<file path="config.mk">
export PLATFORM = asap7
export DESIGN_NAME = bcd_count3_timer
export DESIGN_NICKNAME = d
export VERILOG_FILES = /design/src/rtl/bcd_count3_timer_pkg.sv /design/src/rtl/bcd_count3_timer_digit.sv /design/src/rtl/bcd_count3_timer.sv
export SDC_FILE = /design/constraint.sdc
export NUM_CORES = 1
export LEC_CHECK = 0
export ABC_AREA = 1
export BUFFER_PORTS_ARGS = -buffer_cell BUFx3_ASAP7_75t_R
export CORE_MARGIN = 1.5
export CORE_UTILIZATION = 42
export CORNER = BC
export CTS_BUF_LIST = BUFx2_ASAP7_75t_R
export DETAILED_ROUTE_END_ITERATION = 12
export PLACE_DENSITY = 0.67
export SETUP_SLACK_MARGIN = 50.0
export SLEW_MARGIN = 0
export SYNTH_ARGS = -nofsm -noshare
export SYNTH_HDL_FRONTEND = slang
export SYNTH_HIERARCHICAL = 1
export SYNTH_MINIMUM_KEEP_SIZE = 0
export SYNTH_SLANG_ARGS = --single-unit
</file>
<file path="constraint.sdc">
# times in ps, capacitances in fF
create_clock -name Clock -period 340 [get_ports Clock]
set_clock_uncertainty 15 [all_clocks]
set_input_delay 34 -clock Clock [delete_from_list [all_inputs] [get_ports Clock]]
set_output_delay 34 -clock Clock [all_outputs]
set_load 1 [all_outputs]
</file>
<file path="src/rtl/bcd_count3_timer_pkg.sv">
// Shared definitions for the three-digit BCD timer and any display logic
// that needs to agree with it on digit range, run/stop encoding and the
// default tick divider.
package bcd_count3_timer_pkg;

   localparam int DIGIT_W = 4;
   localparam logic [DIGIT_W-1:0] DIGIT_MAX = 4'd9;
   localparam int DEFAULT_DIV = 50000000;

   typedef enum logic {
      STOP = 1'b0,
      RUN  = 1'b1
   } timerState_t;

   // True when a digit sits at its top value and will roll over on the next enable
   function automatic logic isDigitMax(input logic [DIGIT_W-1:0] value);
      return value == DIGIT_MAX;
   endfunction

endpackage

</file>
<file path="src/rtl/bcd_count3_timer_digit.sv">
// One decimal digit of the cascade: counts 0..9 on enable and flags a
// carry in the same cycle it rolls from 9 back to 0.
module bcd_digit
   import bcd_count3_timer_pkg::*;
(
   input  logic               clock,
   input  logic               reset,
   input  logic               clear,
   input  logic               enable,
   output logic [DIGIT_W-1:0] value,
   output logic               carry
);

   logic [DIGIT_W-1:0] r_value;

   // Step the digit on enable; anything at or above 9 (including unreachable codes) returns to 0
   always_ff @(posedge clock or posedge reset) begin
      if (reset) begin
         r_value <= '0;
      end else if (clear) begin
         r_value <= '0;
      end else if (enable) begin
         if (r_value >= DIGIT_MAX) begin
            r_value <= '0;
         end else begin
            r_value <= r_value + 4'd1;
         end
      end
   end

   assign carry = enable & isDigitMax(r_value);
   assign value = r_value;

endmodule

</file>
<file path="src/rtl/bcd_count3_timer.sv">
// Three-digit BCD stopwatch: a pushbutton toggles run/stop, a prescaler
// divides the clock into count ticks, and three cascaded digits count 000..999.
module bcd_count3_timer
   import bcd_count3_timer_pkg::*;
#(
   parameter int DIV = DEFAULT_DIV
)(
   input  logic               Clock,
   input  logic               Reset,
   input  logic               Start_Stop,
   input  logic               Clear,
   output logic [DIGIT_W-1:0] BCD0,
   output logic [DIGIT_W-1:0] BCD1,
   output logic [DIGIT_W-1:0] BCD2,
   output logic               Running,
   output logic               Wrap
);

   localparam int PRESC_W = $clog2(DIV);
   localparam logic [PRESC_W-1:0] PRESC_LAST = PRESC_W'(DIV - 1);
   localparam logic [PRESC_W-1:0] PRESC_ONE  = PRESC_W'(1);

   logic               r_sync1;
   logic               r_sync2;
   logic               r_syncPrev;
   logic               r_primed;
   logic               r_armed;
   logic               w_toggle;
   timerState_t        r_state;
   timerState_t        w_stateNext;
   logic               r_running;
   logic [PRESC_W-1:0] r_presc;
   logic               w_tick;
   logic               w_carry0;
   logic               w_carry1;
   logic               w_carry2;
   logic               r_wrap;

   // Bring the pushbutton into the clock domain and keep the previous synchronized level for edge detection
   always_ff @(posedge Clock or posedge Reset) begin
      if (Reset) begin
         r_sync1    <= 1'b0;
         r_sync2    <= 1'b0;
         r_syncPrev <= 1'b0;
      end else begin
         r_sync1    <= Start_Stop;
         r_sync2    <= r_sync1;
         r_syncPrev <= r_sync2;
      end
   end

   // Only arm the detector once the button has really been seen low, so a button held through reset is not a press
   always_ff @(posedge Clock or posedge Reset) begin
      if (Reset) begin
         r_primed <= 1'b0;
         r_armed  <= 1'b0;
      end else begin
         r_primed <= 1'b1;
         r_armed  <= r_armed | (r_primed & ~r_sync1);
      end
   end

   assign w_toggle = r_armed & r_sync2 & ~r_syncPrev;

   // Run/stop state register, with Running kept as its own flop so the output has no decode logic
   always_ff @(posedge Clock or posedge Reset) begin
      if (Reset) begin
         r_state   <= STOP;
         r_running <= 1'b0;
      end else begin
         r_state   <= w_stateNext;
         r_running <= (w_stateNext == RUN);
      end
   end

   // Each detected press flips between STOP and RUN; Clear leaves the state alone
   always_comb begin
      w_stateNext = r_state;
      if (w_toggle) begin
         case (r_state)
            STOP: w_stateNext = RUN;
            RUN:  w_stateNext = STOP;
         endcase
      end
   end

   assign w_tick = (r_state == RUN) && (r_presc == PRESC_LAST);

   // Prescaler counts only while running and holds its partial period across a stop
   always_ff @(posedge Clock or posedge Reset) begin
      if (Reset) begin
         r_presc <= '0;
      end else if (Clear) begin
         r_presc <= '0;
      end else if (r_state == RUN) begin
         if (w_tick) begin
            r_presc <= '0;
         end else begin
            r_presc <= r_presc + PRESC_ONE;
         end
      end
   end

   bcd_digit u_digit0 (
      .clock  (Clock),
      .reset  (Reset),
      .clear  (Clear),
      .enable (w_tick),
      .value  (BCD0),
      .carry  (w_carry0)
   );

   bcd_digit u_digit1 (
      .clock  (Clock),
      .reset  (Reset),
      .clear  (Clear),
      .enable (w_carry0),
      .value  (BCD1),
      .carry  (w_carry1)
   );

   bcd_digit u_digit2 (
      .clock  (Clock),
      .reset  (Reset),
      .clear  (Clear),
      .enable (w_carry1),
      .value  (BCD2),
      .carry  (w_carry2)
   );

   // Flag the 999->000 rollover in the cycle the digits show 000; a simultaneous Clear suppresses it
   always_ff @(posedge Clock or posedge Reset) begin
      if (Reset) begin
         r_wrap <= 1'b0;
      end else begin
         r_wrap <= w_carry2 & ~Clear;
      end
   end

   assign Running = r_running;
   assign Wrap    = r_wrap;

endmodule

</file>
==> impl_metrics.tcl, run 1 <==
set metrics [dict create \
    clock_latency_ps 42 \
    max-slew-margin-rel_pct 34.3 \
    htree_levels 2 \
    final-hold-violation-count 0 \
    ctsRootBufferMaster "BUFx2" \
    cap_viol_max_count 0 \
    postPlaceCellArea_um2 48.8 \
    syn_inst 315 \
    grt_usage_pct 5.60 \
    cp_max_fo 3 \
    seq_area_frac_synth_pct 39.1 \
    grt_max_degree 34 \
    fin_nets 401 \
    synth_cell_types 30 \
    hpwl_um 574 \
    ff2ff_setup_slack_ps 60 \
    wl_um 769 \
    cts_buffers 5 \
    critPathKind "flip-flop to flip-flop" \
    synth_comb_area_leader "simple AND/OR/NAND/NOR gates" \
    ios 18 \
    fin_ws_ps 60.3 \
    clk_pin_slew_ps 32 \
    vias_per_cell 5.86 \
    pre_cts_slack_ps 35.4 \
    worstPathRequired_ps 354 \
    yosysWarnings 35 \
    ys_seq_elements 45 \
    cp-end-kind "flip-flop" \
    rsz0062_at_grt "false" \
    postSynthAreaPerCell_um2 0.139 \
    core_area_um2 101 \
    p_leak_nw 23.9 \
    power_density_nw_per_um2 6830 \
    multi_input_area_um2 23.5 \
    synthesis.area_um2 43.6 \
    hp-class "input pin to flip-flop" \
    wire_per_inst_um 1.63 \
    tns_ps 0 \
    grt_pass1_wl_um 1300 \
    area_growth_syn_to_layout_pct 17.6 \
    die_w_um 13.2 \
    layout-drive-gt1-share_pct 23.4 \
    dr.pass1.iters 4 \
    drc 0 \
    overflow 0 \
    start_util_pct 43.0 \
    worst_slew_pin_slew_ps 210 \
    yosys.area.top_type "DFFASRHQNx1" \
    setup_violations 0 \
    drt-initial-drc-count 60 \
    synth_fa_ha_area_share_pct 0 \
    cts_tree "built" \
    globalplace.congestion 0.539 \
    detail-route-antenna-nets 0 \
    clock_sink_count 45 \
    synth_compound_area_share_pct 12.7 \
    yosysTopAreaCellShare_pct 39.1 \
    fp-row-count 37 \
    clockBufferDepth 2 \
    synthSimpleGateAreaFrac_pct 36.9 \
    port-buffer-count 17 \
    status "finished clean" \
    synthTopCellsByArea "DFFASRHQNx1 39%, NOR2x1 8.6%, NAND2x1 6.6%, NOR2x2 6.3%, INVx1 5.2%" \
    cp_data_arrival_time_ps 294 \
    grt_pass1_vias 2707 \
    register_area_um2 17.1 \
    report.final.slew_viol_count 0 \
    post-route-period-util_pct 82.3 \
    die-area_um2 174 \
    finalCriticalPeriod_ps 280 \
    num_vias 2767 \
    chipHeight_um 13.2 \
    start_kind "flip-flop" \
    antennaDiodeCount 0 \
    final_area_um2 51.3 \
    vdd_drop_max_uv 2170 \
    n_fill_cell 533 \
    max_freq_ghz 3.57 \
    synth_xor_area_share_pct 3.51 \
]
==> timing repair <==
item	CTS	global route
hold buffers	8	0
setup buffers	10	1
setup endpoints to repair	4	1
endpoints found under the hold margin	15	0
pin swaps	1	0
resized for setup	1	1
==> cell families (layout without fill, tap and decap cells) <==
logic type | after synthesis | in the layout
buffers and inverters | 64 | 105
other | 4 | 46
DFF | 45 | 45
xor gates and xnor gates | 9 | 9
and+or+nand+nor | 145 | 145
AOI/OAI and AO/OA | 48 | 48
==> metal layers <==
metal  track usage (%)  wire, um
M5                1.15        11
M3                11.8       402
M2                12.5       298
M7                   0         0
M4                1.61        57
M6                   0         0
==> cells in the mapped netlist (all sizes together) <==
cell type	n
INV	58
NAND3	16
TIEHI	4
AND4	2
AND5	4
AOI221	2
OA21	3
OAI21	15
NAND2	35
AND3	12
NOR3	6
BUF	6
AND2	7
AOI21	19
AOI211	1
AO21	8
XOR2	9
OR5	1
DFFASRHQN	45
NOR2	62
==> final timing paths <==
check | start | endpoint | cells after the start
setup / recovery | r_presc[19] | u_digit2/value[1] | 12
hold / removal | Start_Stop | r_sync1 | 4
setup reg to reg | r_presc[19] | u_digit2/value[1] | 12
hold reg to reg | r_sync2 | r_syncPrev | 1
max in group asynchronous | Reset | r_presc[25] | 4
min in group asynchronous | Reset | u_digit1/value[2] | 5
==> power breakdown <==
part | total (W) | switching [W] | internal, W
clock | 0.0000983 | 0.0000700 | 0.0000283
sequential | 0.000158 | 0.0000191 | 0.000139
combinational | 0.0000937 | 0.0000556 | 0.0000380
total | 0.000350 | 0.000145 | 0.000205
==> state kept, by name (all words and copies together) (netlist names) <==
register / cells
r_sync2: 1
u_digit1/value: 4
r_syncPrev: 1
u_digit0/value: 4
r_presc: 26
r_sync1: 1
r_armed: 1
Wrap: 1
u_digit2/value: 4
Running: 1
r_primed: 1
==> cell type report <==
| class | count | area share [%] |
|---|---|---|
| Tap cell | 74 | 4.20 |
| Sequential cell | 45 | 33.2 |
| Clock buffer | 6 | 0.852 |
| Tie cell | 46 | 3.92 |
| Clock inverter | 2 | 0.341 |
| Multi-Input combinational cell | 202 | 45.8 |
| Timing Repair Buffer | 39 | 6.42 |
| Inverter | 58 | 5.20 |
==> through the flow <==
step                std cells  hold WS (ps)  util (%)  power [W]
floorplan                 357          9.03         -   0.000230
global placement          445          17.4      48.1   0.000253
detailed placement        445          19.2      48.1   0.000254
CTS                       471          6.00      50.3   0.000354
global route              472          5.47      50.6   0.000366
finish                    472          7.47      50.6   0.000350
==> worst max-delay path: stages (launching register included) <==
cell	delay, ps
DFFASRHQNx1	50
INVx2	13
NAND2x1	12
NOR2x1	9
AND4x1	22
NAND2x1	9
NOR3x1	13
AND5x2	37
AND5x2	36
NOR2x2	13
NOR2x2	14
XOR2x1	13
NOR2x2	8
==> layout by cell type (no fill, tap or decap), types with 7 or more instances in the layout <==
master,n
NAND3x1,14
NOR2x1,43
OAI21x1,15
AO21x1,8
BUFx3,31
AND2x2,7
TIEHIx1,46
AND3x1,12
INVx1,51
DFFASRHQNx1,45
NOR2x2,19
NAND2x1,33
AOI21x1,19
BUFx2,14
No activity file was read; power rests on OpenSTA's default activity.
==> inputs of run 2 (changes only) <==
--- a/config.mk
+++ b/config.mk
@@ -12,7 +12,7 @@
 export CORNER = BC
 export CTS_BUF_LIST = BUFx2_ASAP7_75t_R
 export DETAILED_ROUTE_END_ITERATION = 12
-export PLACE_DENSITY = 0.67
+export PLACE_DENSITY = 0.69
 export SETUP_SLACK_MARGIN = 50.0
 export SLEW_MARGIN = 0
 export SYNTH_ARGS = -nofsm -noshare
==> constraint.sdc (replaced) <==
# times in ps, capacitances in fF
create_clock -name Clock -period 230 [get_ports Clock]
set_clock_uncertainty 15 [all_clocks]
set_input_delay 23 -clock Clock [delete_from_list [all_inputs] [get_ports Clock]]
set_output_delay 23 -clock Clock [all_outputs]
set_load 1 [all_outputs]
==> impl_metrics.tcl, run 2 (same netlist as run 1, synthesis figures left out) <==
set metrics [dict create \
    hp-class "input pin to async pin" \
    drt-initial-drc-count 64 \
    setup_violations 9 \
    wl_um 842 \
    dr.pass1.iters 2 \
    endpoint "u_digit2/value[1]" \
    final_cell_mix "97 x BUFx3, 46 x TIEHIx1, 46 x INVx1, 45 x DFFASRHQNx1, 40 x NOR2x1" \
    report.final.slew_viol_count 0 \
    htree_levels 2 \
    overflow 0 \
    antennaDiodeCount 0 \
    r2r_end "u_digit2/value[1]" \
    vdd_drop_max_uv 3690 \
    layout_commonest_cell "BUFx3" \
    clock_latency_ps 42 \
    violations "negative setup slack" \
    port-buffer-count 17 \
    rsz0062_at_grt "true" \
    power_density_nw_per_um2 9600 \
    detail-route-antenna-nets 0 \
    fp-row-count 37 \
    vias_per_cell 5.75 \
    ctsRootBufferMaster "BUFx2" \
    ff2ff_setup_slack_ps -21 \
    cts_tree "built" \
    die-area_um2 174 \
    fin_cells 547 \
    fin_nets 476 \
    cap_viol_max_count 0 \
    report.power.total_w 0.000569 \
    finalCriticalPeriod_ps 251 \
    startpoint "r_presc[19]" \
    pre_cts_slack_ps -15.5 \
    n_fill_cell 511 \
    post-route-period-util_pct 109 \
    worstPathRequired_ps 243 \
    layout-drive-gt1-share_pct 38.9 \
    hpwl_um 622 \
    register_area_um2 17.1 \
    drc 0 \
    largest_register_ffs 26 \
    cp_max_fo 3 \
    cp-end-kind "flip-flop" \
    cts_buffers 5 \
    clock_sink_count 45 \
    start_util_pct 43.0 \
    reg2reg_depth 12 \
    largest_register "r_presc" \
    dp.cells 491 \
    ios 18 \
    num_vias 3146 \
    cp_data_arrival_time_ps 264 \
    core_area_um2 101 \
    fin_ws_ps -20.8 \
    grt_pass1_wl_um 1430 \
    die_w_um 13.2 \
    clockBufferDepth 2 \
    critPathKind "flip-flop to flip-flop" \
    worst_slew_pin_slew_ps 94.2 \
    grt_pass1_vias 3079 \
    r2r-start "r_presc[19]" \
    final-hold-violation-count 0 \
    multi_input_area_um2 24.5 \
    globalplace.congestion 0.528 \
    clk_pin_slew_ps 31 \
    max_freq_ghz 3.99 \
    p_leak_nw 34.5 \
    chipHeight_um 13.2 \
    status "complete, but fails checks" \
    grt_usage_pct 6.11 \
    grt_max_degree 34 \
    wire_per_inst_um 1.54 \
    area_growth_syn_to_layout_pct 35.9 \
    max-slew-margin-rel_pct 70.6 \
    start_kind "flip-flop" \
]
## run 2: changes by cell type in the layout (fill, tap and decap cells not counted), sizes merged
cell	change
BUF	+74
INV	+1
## run 2: worst min path at each step
stage                     slack [ps]                end  depth (start not counted)
after floorplan                   -2            r_sync1                          0
after global placement             8            r_sync1                          1
after detailed placement           8            r_sync1                          1
after CTS                          1  u_digit2/value[0]                          5
after global routing               3  u_digit1/value[2]                          5
final                              4  u_digit1/value[2]                          5
## run 2: layout make-up
class                      count  area share, %
tap                           74           3.64
sequential                    45           28.8
clock inverter                 3          0.344
clock buffer                   5          0.615
tie                           46           3.39
timing repair buffer         114           17.2
multi-input combinational    202           41.3
inverter                      58           4.72
## run 2: what timing repair did
action | 4_1_cts | 5_1_grt
endpoints found under the hold margin | 60 | 0
hold buffers | 10 | 0
pin swaps | 21 | 18
cloned | 0 | 0
setup endpoints to repair | 34 | 40
setup buffers | 22 | 16
resized for setup | 17 | 9
## run 2: critical path, stage by stage (launching register included)
cell and delay [ps]:
DFFASRHQNx1 51, INVx2 12, NAND2x2 8, NOR2x1 8, AND4x1 22, NAND2x1 9, NOR3x1 12, AND5x2 26
AND5x2 28, NOR2x2 13, NOR2x2 13, XOR2x1 11, NOR2x2 8
## run 2: power by group
| part | internal, W | switching [W] | total, W |
|---|---|---|---|
| Clock | 0.0000358 | 0.000101 | 0.000137 |
| Combinational | 0.0000963 | 0.000115 | 0.000211 |
| Sequential | 0.000206 | 0.0000159 | 0.000222 |
| Total | 0.000338 | 0.000232 | 0.000569 |
## run 2: per-layer routing
layer	wire length [um]	vias to the layer above	GRT usage [%]
M6	0	0	0
M4	61	13	1.25
M2	318	1772	13.7
M7	0	-	0
M5	9	0	1.10
M1	-	1232	-
M3	453	129	13.4
## run 2: stage by stage
stage          util [%]  cell area (um2)  setup TNS [ps]  hold slack (ps)
6_report           58.5             59.3            -124             3.82
5_1_grt            58.5             59.3            -227             2.55
4_1_cts            56.7             57.5            -109             1.39
3_5_place_dp       52.8             53.5           -77.1             8.44
3_3_place_gp       52.8             53.5           -62.0             8.27
2_1_floorplan         -             46.2            -175            -1.97
